**src/rtl/difficulty_check.sv**
```systemverilog
// difficulty_check: streams a hash MSW-first and checks its leading-zero count against a programmable difficulty
module difficulty_check #(
    parameter int WORD_WIDTH = 32,
    parameter int N_WORDS    = 8,
    parameter int DIFF_WIDTH = 9
) (
    input  logic                  clk,
    input  logic                  reset,
    input  logic                  diff_load,
    input  logic [DIFF_WIDTH-1:0] diff_in,
    input  logic                  word_valid,
    output logic                  word_ready,
    input  logic [WORD_WIDTH-1:0] word_in,
    output logic                  result_valid,
    output logic                  result_pass,
    output logic [DIFF_WIDTH-1:0] lz_count
);
    localparam int HB = WORD_WIDTH * N_WORDS;
    localparam int IW = N_WORDS > 1 ? $clog2(N_WORDS) : 1;
    localparam logic [DIFF_WIDTH-1:0] HB_D = DIFF_WIDTH'(HB);
    localparam logic [DIFF_WIDTH-1:0] WW_D = DIFF_WIDTH'(WORD_WIDTH);
    localparam logic [IW-1:0] LAST = IW'(N_WORDS - 1);
    typedef enum logic [1:0] {IDLE, SCAN, REPORT} state_t;
    state_t state_q, state_d;
    logic [IW-1:0] idx_q, idx_d;
    logic [DIFF_WIDTH-1:0] pend_q, pend_d, act_q, act_d, lz_q, lz_d, res_lz_q, res_lz_d;
    logic fail_q, fail_d, allz_q, allz_d, pass_q, pass_d;
    logic accept, first;
    logic [DIFF_WIDTH-1:0] din_sat, act, off, req, wlz;
    logic [WORD_WIDTH-1:0] mask;
    function automatic logic [DIFF_WIDTH-1:0] lzc(input logic [WORD_WIDTH-1:0] w);
        logic [DIFF_WIDTH-1:0] n = '0;
        logic hit = 1'b0;
        for (int b = WORD_WIDTH - 1; b >= 0; b--) begin
            hit = hit | w[b];
            if (!hit) n = n + 1'b1;
        end
        return n;
    endfunction
    always_comb begin
        word_ready   = state_q != REPORT && !reset;
        result_valid = state_q == REPORT;
        result_pass  = pass_q;
        lz_count     = res_lz_q;
        accept       = word_valid & word_ready;
        first        = state_q == IDLE;
        din_sat      = diff_in > HB_D ? HB_D : diff_in;
        // a load coinciding with the word-0 accept takes effect for this hash
        act          = !first ? act_q : diff_load ? din_sat : pend_q;
        off          = DIFF_WIDTH'(idx_q) * WW_D;
        req          = act <= off ? '0 : (act - off >= WW_D ? WW_D : act - off);
        mask         = ~({WORD_WIDTH{1'b1}} >> req);
        wlz          = lzc(word_in);
        pend_d       = diff_load ? din_sat : pend_q;
        state_d      = state_q;
        idx_d        = idx_q;
        act_d        = act_q;
        fail_d       = fail_q;
        allz_d       = allz_q;
        lz_d         = lz_q;
        pass_d       = pass_q;
        res_lz_d     = res_lz_q;
        if (state_q == REPORT) begin
            state_d = IDLE;
        end else if (accept) begin
            act_d   = act;
            fail_d  = (!first & fail_q) | (|(word_in & mask));
            allz_d  = (first | allz_q) & ~|word_in;
            lz_d    = (first ? '0 : lz_q) + ((first | allz_q) ? wlz : '0);
            idx_d   = idx_q == LAST ? '0 : idx_q + 1'b1;
            state_d = idx_q == LAST ? REPORT : SCAN;
            if (idx_q == LAST) begin
                pass_d   = !fail_d;
                res_lz_d = lz_d;
            end
        end
    end
    always_ff @(posedge clk) begin
        if (reset) begin
            state_q  <= IDLE;
            idx_q    <= '0;
            pend_q   <= '0;
            act_q    <= '0;
            lz_q     <= '0;
            res_lz_q <= '0;
            fail_q   <= 1'b0;
            allz_q   <= 1'b0;
            pass_q   <= 1'b0;
        end else begin
            state_q  <= state_d;
            idx_q    <= idx_d;
            pend_q   <= pend_d;
            act_q    <= act_d;
            lz_q     <= lz_d;
            res_lz_q <= res_lz_d;
            fail_q   <= fail_d;
            allz_q   <= allz_d;
            pass_q   <= pass_d;
        end
    end
endmodule
```
**config.mk**
```make
export PLATFORM = ihp-sg13g2
export DESIGN_NAME = difficulty_check
export DESIGN_NICKNAME = d
export VERILOG_FILES = /design/src/rtl/difficulty_check.sv
export SDC_FILE = /design/constraint.sdc
export NUM_CORES = 1
export LEC_CHECK = 0
export BUFFER_PORTS_ARGS = -buffer_cell sg13g2_buf_2
export CAP_MARGIN = 20
export CORE_ASPECT_RATIO = 0.7
export CORE_MARGIN = 35
export CORE_UTILIZATION = 55
export DETAILED_ROUTE_END_ITERATION = 16
export GPL_TIMING_DRIVEN = 0
export PLACE_DENSITY = 0.83
export SETUP_SLACK_MARGIN = 0.02
export SKIP_LAST_GASP = 1
export SYNTH_ARGS = -nofsm -noshare
export SYNTH_HDL_FRONTEND = slang
export SYNTH_SLANG_ARGS = --single-unit
```
**constraint.sdc**
```tcl
create_clock -name clk -period 2.8 [get_ports clk]
set_input_delay 0.28 -clock clk [delete_from_list [all_inputs] [get_ports clk]]
set_output_delay 0.28 -clock clk [all_outputs]
set_load 0.02 [all_outputs]
```
==> flow_summary.toml, run 1 <==
[outcome]
status = "complete, no violations"

[routing]
drtAntennaViolNets = 0
vias = 4276
drt_first_pass_iters = 4
drt-total-wl_mm = 19.0
wl_per_cell_um = 29.6
drt_iter0_drc = 337
viasPerCell = 6.65
drc_errors = 0

[hold_path]
min-delay-start = "diff_in[7]"
min_path_cells = 3
worst_hold_path.endpoint = "pend_q[7]$_SDFF_PP0_"
hp-class = "input pin to flip-flop"

[layout]
diodes = 0
area_growth_pct = 16.0
drive_gt1_share_pct = 13.4
layout.nets = 686
fill_cells = 611

[cts]
clock_latency_ns = 0.24
clock-sinks = 44
clk_pin_slew_ns = 0.05
h-tree-depth = 3
cts-root-buf = "buf_4"
cts_buffers = 9
cts_setup_buffers = 0
cts_tree = "done"
ctsLongestPathBuffers = 2

[pwr]
p_clk_share_pct = 19.5
power_density_nw_per_um2 = 187
p_sw_share_pct = 25.0
peakVddDrop_mv = 2.77
p_leak_nw = 258
p_seq_share_pct = 59.8
combPwrFrac_pct = 20.6
p_int_w = 0.00110
p_switching_w = 0.000368

[global_route]
grt_pass1_vias = 4262
gr-total-overflow = 0
track_usage_pct = 7.41
grt_max_degree = 9
antenna_found_initial = 0
grt_pass1_wl_mm = 28.1

[die]
row_count = 23
nWellTaps = 0
die_width_um = 203
initial_utilization_pct = 58.9
core_um2 = 11500
ioPinCount = 57
dieHeight_um = 163
die-area_um2 = 33000

[setup_path]
critical_path_class = "flip-flop to flip-flop"
r2r_cells = 15
cp_num_cells = 15
critPathLaunchType = "flip-flop"
critPathArrivalTime_ns = 2.77
crit_required_ns = 2.91
crit_fanout = 8
rrSetupSlack_ns = 0.14
crit_buf_inv = 6
cpMaxStageDelayCell = "buf_1"
cp_common_cell = "buf_1"
reg2reg_from = "state_q[0]$_SDFFE_PP0P_"
worstSetupEndpointType = "flip-flop"
critPathMaxStageDelay_ns = 0.23
path_cells = "nor2_1 -> buf_1 -> buf_2 -> buf_1 -> buf_1 -> buf_1 -> buf_1 -> and2_1 -> a21o_1 -> a21oi_1 -> a22oi_1 -> a21o_1 -> nand3_1 -> nor4_2 -> a21o_1"
reg2reg_to = "result_pass$_SDFFE_PP0P_"
crit_family = "buffers and inverters"

[synthesis]
yosys.cell_count.top_type = "o21ai_1"
syn_avg_cell_area_um2 = 13.1
ys.flop_type = "dfrbpq_1"
synth_seq_cells = 44
syn_inst = 517
synth.top_cell.area_share_pct = 31.8
ys_seq_area_share_pct = 31.8
netlist_top_cells_area = "dfrbpq_1 32%, o21ai_1 7.5%, nand3b_1 5.4%, nor2_1 4.7%, a21oi_1 4.6%"
yosysTopAreaCell = "dfrbpq_1"
ys_warn_count = 1
syn_area_um2 = 6780
synth_cell_type_count = 37
netlist_top_cells_count = "56 x o21ai_1, 44 x dfrbpq_1, 44 x nor2_1"

[sta]
drv_slew = 0
drv_fanout = 0
relSlewSlack_pct = 84.0
worst-slew-pin-transition_ns = 0.400
max_freq_mhz = 376
min_period_ns = 2.66
setup_slack_ns = 0.142
setup_tns_ns = 0
hold_violations = 0
timing.final.crit_share_pct = 94.9
grt_setup_unrepaired = "false"
fin_skew_ns = 0.00725
setup_viol = 0

[placement]
dp_hpwl_mm = 15.6
place_congestion = 0.563
place_worst_setup_slack_ns = 0.109
port_buffers = 54

[flow_run]
max_cap_viol_count = 0
## kinds of logic after synthesis
| group | synth area share (%) |
|---|---|
| and+or+nand+nor | 37.4 |
| muxes | 1.34 |
| buffers and inverters | 6.08 |
| AOI/OAI and AO/OA | 21.8 |
| xor gates and xnor gates | 1.50 |
| other | 0.107 |
| DFF | 31.8 |
## worst reg2reg max path: stages (launching register included)
cell and delay, ns:
dfrbpq_1 0.20, nor2_1 0.16, buf_1 0.17, buf_2 0.18
buf_1 0.15, buf_1 0.20, buf_1 0.16, buf_1 0.23
and2_1 0.15, a21o_1 0.11, a21oi_1 0.07, a22oi_1 0.12
a21o_1 0.14, nand3_1 0.12, nor4_2 0.23, a21o_1 0.17
## power by group through the flow
| stage | Sequential (W) | Clock [W] | Combinational, W |
|---|---|---|---|
| global placement | 0.000891 | 0 | 0.000266 |
| finish | 0.000880 | 0.000287 | 0.000303 |
| floorplan | 0.000889 | 0 | 0.000184 |
| detailed placement | 0.000892 | 0 | 0.000285 |
| global route | 0.000880 | 0.000320 | 0.000322 |
| CTS | 0.000879 | 0.000297 | 0.000287 |
## worst max path at each step
stage | slack [ns] | startpoint | endpoint
5_1_grt | 0.01 | state_q[0]$_SDFFE_PP0P_ | result_pass$_SDFFE_PP0P_
3_5_place_dp | 0.11 | state_q[0]$_SDFFE_PP0P_ | result_pass$_SDFFE_PP0P_
6_report | 0.14 | state_q[0]$_SDFFE_PP0P_ | result_pass$_SDFFE_PP0P_
2_1_floorplan | 0.67 | word_in[27] | lz_count[7]$_SDFFE_PP0P_
4_1_cts | 0.08 | state_q[0]$_SDFFE_PP0P_ | result_pass$_SDFFE_PP0P_
3_3_place_gp | 0.32 | word_in[27] | lz_count[7]$_SDFFE_PP0P_
## registers in the layout, summed over array words and instances (netlist names)
name,count
idx_q,3
act_q,9
fail_q,1
lz_q,9
lz_count,9
pend_q,9
allz_q,1
state_q,2
result_pass,1
## cell usage in the layout (no fill, tap or decap), types with 19 or more instances in the layout
master	n
tiehi	44
a21oi_1	34
nand2_1	31
nand3b_1	29
o21ai_1	56
dfrbpq_1	44
buf_2	56
nand2b_1	28
buf_1	41
nor2_1	44
a221oi_1	19
inv_1	34
nand3_1	32
## stage by stage
stage | total power, W | instances | utilization [%] | instance area [µm²] | hold slack [ns]
4_1_cts | 0.00146 | 643 | 68.1 | 7850 | 0.235
3_5_place_dp | 0.00118 | 630 | 66.8 | 7700 | 0.287
5_1_grt | 0.00152 | 643 | 68.3 | 7860 | 0.229
3_3_place_gp | 0.00116 | 614 | 65.8 | 7580 | 0.286
2_1_floorplan | 0.00107 | 560 | - | 7090 | 0.272
6_report | 0.00147 | 643 | 68.3 | 7860 | 0.252
## layout make-up
| class | instances | area, µm² | area share [%] |
|---|---|---|---|
| Tie cell | 44 | 319 | 4.06 |
| Timing Repair Buffer | 70 | 608 | 7.73 |
| Inverter | 31 | 171 | 2.17 |
| Sequential cell | 44 | 2160 | 27.4 |
| Multi-Input combinational cell | 411 | 4210 | 53.6 |
| Clock inverter | 4 | 21.8 | 0.277 |
| Buffer | 30 | 241 | 3.07 |
| Clock buffer | 9 | 131 | 1.66 |
## what timing repair did
item	4_1_cts	5_1_grt
setup endpoints to repair	0	2
hold buffers	0	0
resized for setup	0	2
## routing by layer
layer	track usage, %	wire length (µm)	vias to the layer above
Metal1	-	-	2099
Metal5	0.0519	181	-
Metal2	15.0	7870	1907
Metal3	14.0	9600	246
Metal4	0.675	1360	24
(Power assumes the default switching activity.)
==> run 2: changes to the inputs <==
- BUFFER_PORTS_ARGS: -buffer_cell sg13g2_buf_2 -> not set
- DONT_BUFFER_PORTS: not set -> 1
- PLACE_DENSITY: 0.83 -> 0.78
==> flow_summary.toml, run 2 (synthesis gave the netlist of run 1 again) <==
[setup_path]
critPathArrivalTime_ns = 2.72
critical_path_class = "flip-flop to flip-flop"
worstSetupEndpointType = "flip-flop"
crit_family = "buffers and inverters"
crit_buf_inv = 6
critPathLaunchType = "flip-flop"
crit_required_ns = 2.92
path_cells = "nor2_1 -> buf_1 -> buf_2 -> buf_1 -> buf_1 -> buf_1 -> buf_1 -> and2_1 -> a21o_1 -> a21oi_1 -> a22oi_1 -> a21o_1 -> nand3_1 -> nor4_2 -> a21o_1"
crit_fanout = 8
critPathMaxStageDelay_ns = 0.23
cp_common_cell = "buf_1"
cpMaxStageDelayCell = "nor4_2"

[sta]
drv_slew = 0
drv_fanout = 0
setup_viol = 0
fin_skew_ns = 0.00814
grt_setup_unrepaired = "false"
fin_hold_ws_ns = 0.178
hold_violations = 0
setup_tns_ns = 0
timing.final.crit_share_pct = 93.0
relSlewSlack_pct = 78.5
max_freq_mhz = 384
worst-slew-pin-transition_ns = 0.540
min_period_ns = 2.60

[die]
dieHeight_um = 163
initial_utilization_pct = 58.9
die-area_um2 = 33000
ioPinCount = 57
core_um2 = 11500
nWellTaps = 0
row_count = 23
die_width_um = 203

[routing]
wl_metal2_mm = 7.24
vias = 4057
wl_per_cell_um = 30.6
drt-total-wl_mm = 18.0
drtAntennaViolNets = 0
metal3WireLength_mm = 9.67
wl_metal4_um = 988
drc_errors = 0
drt_iter0_drc = 348
viasPerCell = 6.89
drt_first_pass_iters = 5

[placement]
place_congestion = 0.588
port_buffers = 0
dp_hpwl_mm = 15.0
dpl.cell_count = 576

[layout]
layout_common_cells = "56 x o21ai_1, 44 x nor2_1, 44 x dfrbpq_1, 44 x tiehi, 41 x buf_1"
finalNonFillerCells = 589
final_common_cell = "o21ai_1"
area_growth_pct = 8.75
diodes = 0
seq_area_um2 = 2160
multi_input_area_um2 = 4210
drive_gt1_share_pct = 5.43
layout.nets = 632
fill_cells = 635

[pwr]
peakVddDrop_mv = 3.95
power_w = 0.00141
p_leak_nw = 281
power_density_nw_per_um2 = 192

[global_route]
grt_pass1_vias = 4157
grt_pass1_wl_mm = 27.2
grt_max_degree = 9
track_usage_pct = 7.14
antenna_found_initial = 0
gr-total-overflow = 0

[cts]
ctsLongestPathBuffers = 2
h-tree-depth = 3
clock_latency_ns = 0.24
clk_pin_slew_ns = 0.05
cts_setup_buffers = 0
cts-resized-gates = 0
clock-sinks = 44
cts-root-buf = "buf_4"
cts_buffers = 9
cts_tree = "done"
ctsHoldBuffers = 0

[flow_run]
max_cap_viol_count = 0

[outcome]
status = "complete, no violations"

[hold_path]
hp-class = "input pin to flip-flop"
[run 2: per-layer routing]
metal   vias to the layer above  part of all wire (%)  GRT usage, %
Metal5                        -                  0.61             0
Metal4                        9                   5.5         0.106
Metal3                      197                    54          14.1
Metal2                     1851                    40          14.4
Metal1                     2000                     -             -
[run 2: worst paths after layout]
check | slack [ns] | to | startpoint | depth (start not counted)
setup / recovery | 0.20 | result_pass$_SDFFE_PP0P_ | state_q[0]$_SDFFE_PP0P_ | 15
hold / removal | 0.18 | pend_q[7]$_SDFF_PP0_ | diff_in[7] | 2
setup reg to reg | 0.20 | result_pass$_SDFFE_PP0P_ | state_q[0]$_SDFFE_PP0P_ | 15
hold reg to reg | 0.31 | act_q[7]$_SDFFE_PP0P_ | act_q[7]$_SDFFE_PP0P_ | 2
[run 2: worst register-to-register path, stage by stage, from the launching register on]
cell and delay, ns:
dfrbpq_1 0.20, nor2_1 0.20, buf_1 0.17, buf_2 0.17, buf_1 0.14, buf_1 0.19
buf_1 0.16, buf_1 0.21, and2_1 0.15, a21o_1 0.11, a21oi_1 0.06, a22oi_1 0.10
a21o_1 0.12, nand3_1 0.12, nor4_2 0.23, a21o_1 0.16
[run 2: area by class of cell]
type | instances | area share (%)
flip-flops and latches | 44 | 29.2
plain buffers | 30 | 3.27
clock inverters | 4 | 0.295
clock buffers | 9 | 1.77
inverters | 31 | 2.31
repair buffers | 16 | 1.60
tie cells | 44 | 4.33
multi-input cells | 411 | 57.2
[run 2: stage by stage]
step / util, % / area, µm² / setup WS, ns
4_1_cts: 63.9 / 7360 / 0.0839
3_3_place_gp: 61.6 / 7090 / 0.412
3_5_place_dp: 62.6 / 7210 / 0.106
5_1_grt: 64.0 / 7370 / 0.0996
2_1_floorplan: - / 7090 / 0.669
6_report: 64.0 / 7370 / 0.196
[run 2: power breakdown]
group	switching [W]	internal, W
clock network	0.000152	0.000123
registers	0.00000805	0.000872
logic	0.000167	0.0000924
==> run 3: changes to the inputs <==
- clock period: 2.8 -> 3.06 ns (I/O delays scaled with it)
==> flow_summary.toml, run 3 (synthesis gave the netlist of run 1 again) <==
[cts]
cts-resized-gates = 0
clock_latency_ns = 0.24
cts-root-buf = "buf_4"
ctsHoldBuffers = 0
ctsLongestPathBuffers = 2
clock-sinks = 44
cts_buffers = 9
cts_setup_buffers = 0
clk_pin_slew_ns = 0.05
h-tree-depth = 3
cts_tree = "done"

[layout]
finalCoreUtilization_pct = 63.9
final_common_cell = "o21ai_1"
layout.nets = 632
diodes = 0
layout_common_cells = "56 x o21ai_1, 44 x nor2_1, 44 x dfrbpq_1, 44 x tiehi, 42 x buf_1"
drive_gt1_share_pct = 5.09
area_growth_pct = 8.57

[placement]
place_congestion = 0.588
place_worst_setup_slack_ns = 0.366
dp_hpwl_mm = 15.0
port_buffers = 0

[sta]
setup_viol = 0
drv_fanout = 0
setup_tns_ns = 0
timing.final.crit_share_pct = 91.5
relSlewSlack_pct = 78.3
grt_setup_unrepaired = "false"
hold_violations = 0
fin_skew_ns = 0.00724
worst-slew-pin-transition_ns = 0.544
max_freq_mhz = 357
setup_slack_ns = 0.261
min_period_ns = 2.80
drv_slew = 0

[global_route]
track_usage_pct = 7.14
grt_max_degree = 9
grt_pass1_wl_mm = 27.2
grt_pass1_vias = 4157
antenna_found_initial = 0
gr-total-overflow = 0

[setup_path]
critPathArrivalTime_ns = 2.92
crit_family = "buffers and inverters"
cp-endpoint = "result_pass$_SDFFE_PP0P_"
crit_fanout = 8
crit_required_ns = 3.18
reg2reg_to = "result_pass$_SDFFE_PP0P_"
reg2reg_from = "state_q[0]$_SDFFE_PP0P_"
critical_path_class = "flip-flop to flip-flop"
startpoint = "state_q[0]$_SDFFE_PP0P_"
rrSetupSlack_ns = 0.26
cp_common_cell = "buf_1"
path_cells = "nor2_1 -> buf_1 -> buf_1 -> buf_1 -> buf_1 -> buf_1 -> buf_1 -> and2_1 -> a21o_1 -> a21oi_1 -> a22oi_1 -> a21o_1 -> nand3_1 -> nor4_1 -> a21o_1"
r2r_cells = 15
cpMaxStageDelayCell = "nor4_1"
worstSetupEndpointType = "flip-flop"
critPathLaunchType = "flip-flop"
cp_num_cells = 15
critPathMaxStageDelay_ns = 0.32
crit_buf_inv = 6

[pwr]
peakVddDrop_mv = 3.61
p_leak_nw = 281
power_density_nw_per_um2 = 176

[hold_path]
hp-class = "input pin to flip-flop"

[flow_run]
max_cap_viol_count = 0

[die]
core_um2 = 11500
initial_utilization_pct = 58.9
nWellTaps = 0
die_width_um = 203
dieHeight_um = 163
ioPinCount = 57
row_count = 23
die-area_um2 = 33000

[routing]
vias = 4066
drt_iter0_drc = 389
drtAntennaViolNets = 0
drt_first_pass_iters = 5
drc_errors = 0
viasPerCell = 6.90
wl_per_cell_um = 30.6
drt-total-wl_mm = 18.0

[outcome]
status = "complete, no violations"
## run 3: metrics by stage
| step | cells | total power (W) | hold WS, ns | area [µm²] |
|---|---|---|---|---|
| 2_1_floorplan | 560 | 0.000982 | 0.272 | 7090 |
| 3_3_place_gp | 560 | 0.00103 | 0.289 | 7090 |
| 3_5_place_dp | 576 | 0.00104 | 0.291 | 7210 |
| 4_1_cts | 589 | 0.00129 | 0.192 | 7360 |
| 5_1_grt | 589 | 0.00134 | 0.189 | 7360 |
| 6_report | 589 | 0.00129 | 0.205 | 7360 |
## run 3: worst min-delay path by stage
stage	to	cells after the start	slack [ns]	start
floorplan	act_q[7]$_SDFFE_PP0P_	2	0.27	act_q[7]$_SDFFE_PP0P_
global placement	act_q[7]$_SDFFE_PP0P_	2	0.29	act_q[7]$_SDFFE_PP0P_
detailed placement	act_q[4]$_SDFFE_PP0P_	2	0.29	act_q[4]$_SDFFE_PP0P_
CTS	pend_q[7]$_SDFF_PP0_	2	0.19	diff_in[7]
global route	pend_q[7]$_SDFF_PP0_	2	0.19	diff_in[7]
finish	pend_q[7]$_SDFF_PP0_	2	0.20	diff_in[7]
## run 3: metal layers
| layer | wire [µm] | share of wire, % | global-route usage (%) |
|---|---|---|---|
| Metal2 | 7490 | 42 | 14.4 |
| Metal3 | 9730 | 54 | 14.1 |
| Metal4 | 745 | 4.1 | 0.106 |
| Metal5 | 59 | 0.33 | 0 |
## run 3: area by class of cell
class                           instances  area, µm²
Inverter                               31        171
Timing Repair Buffer                   16        116
Clock buffer                            9        131
Buffer                                 30        241
Tie cell                               44        319
Sequential cell                        44       2160
Clock inverter                          4       21.8
Fill cell                             639       4160
Multi-Input combinational cell        411       4200
## run 3: power by group
group          switching [W]  total [W]  internal [W]
Combinational       0.000153   0.000237     0.0000843
Sequential        0.00000747   0.000805      0.000798
Clock               0.000138   0.000251      0.000112
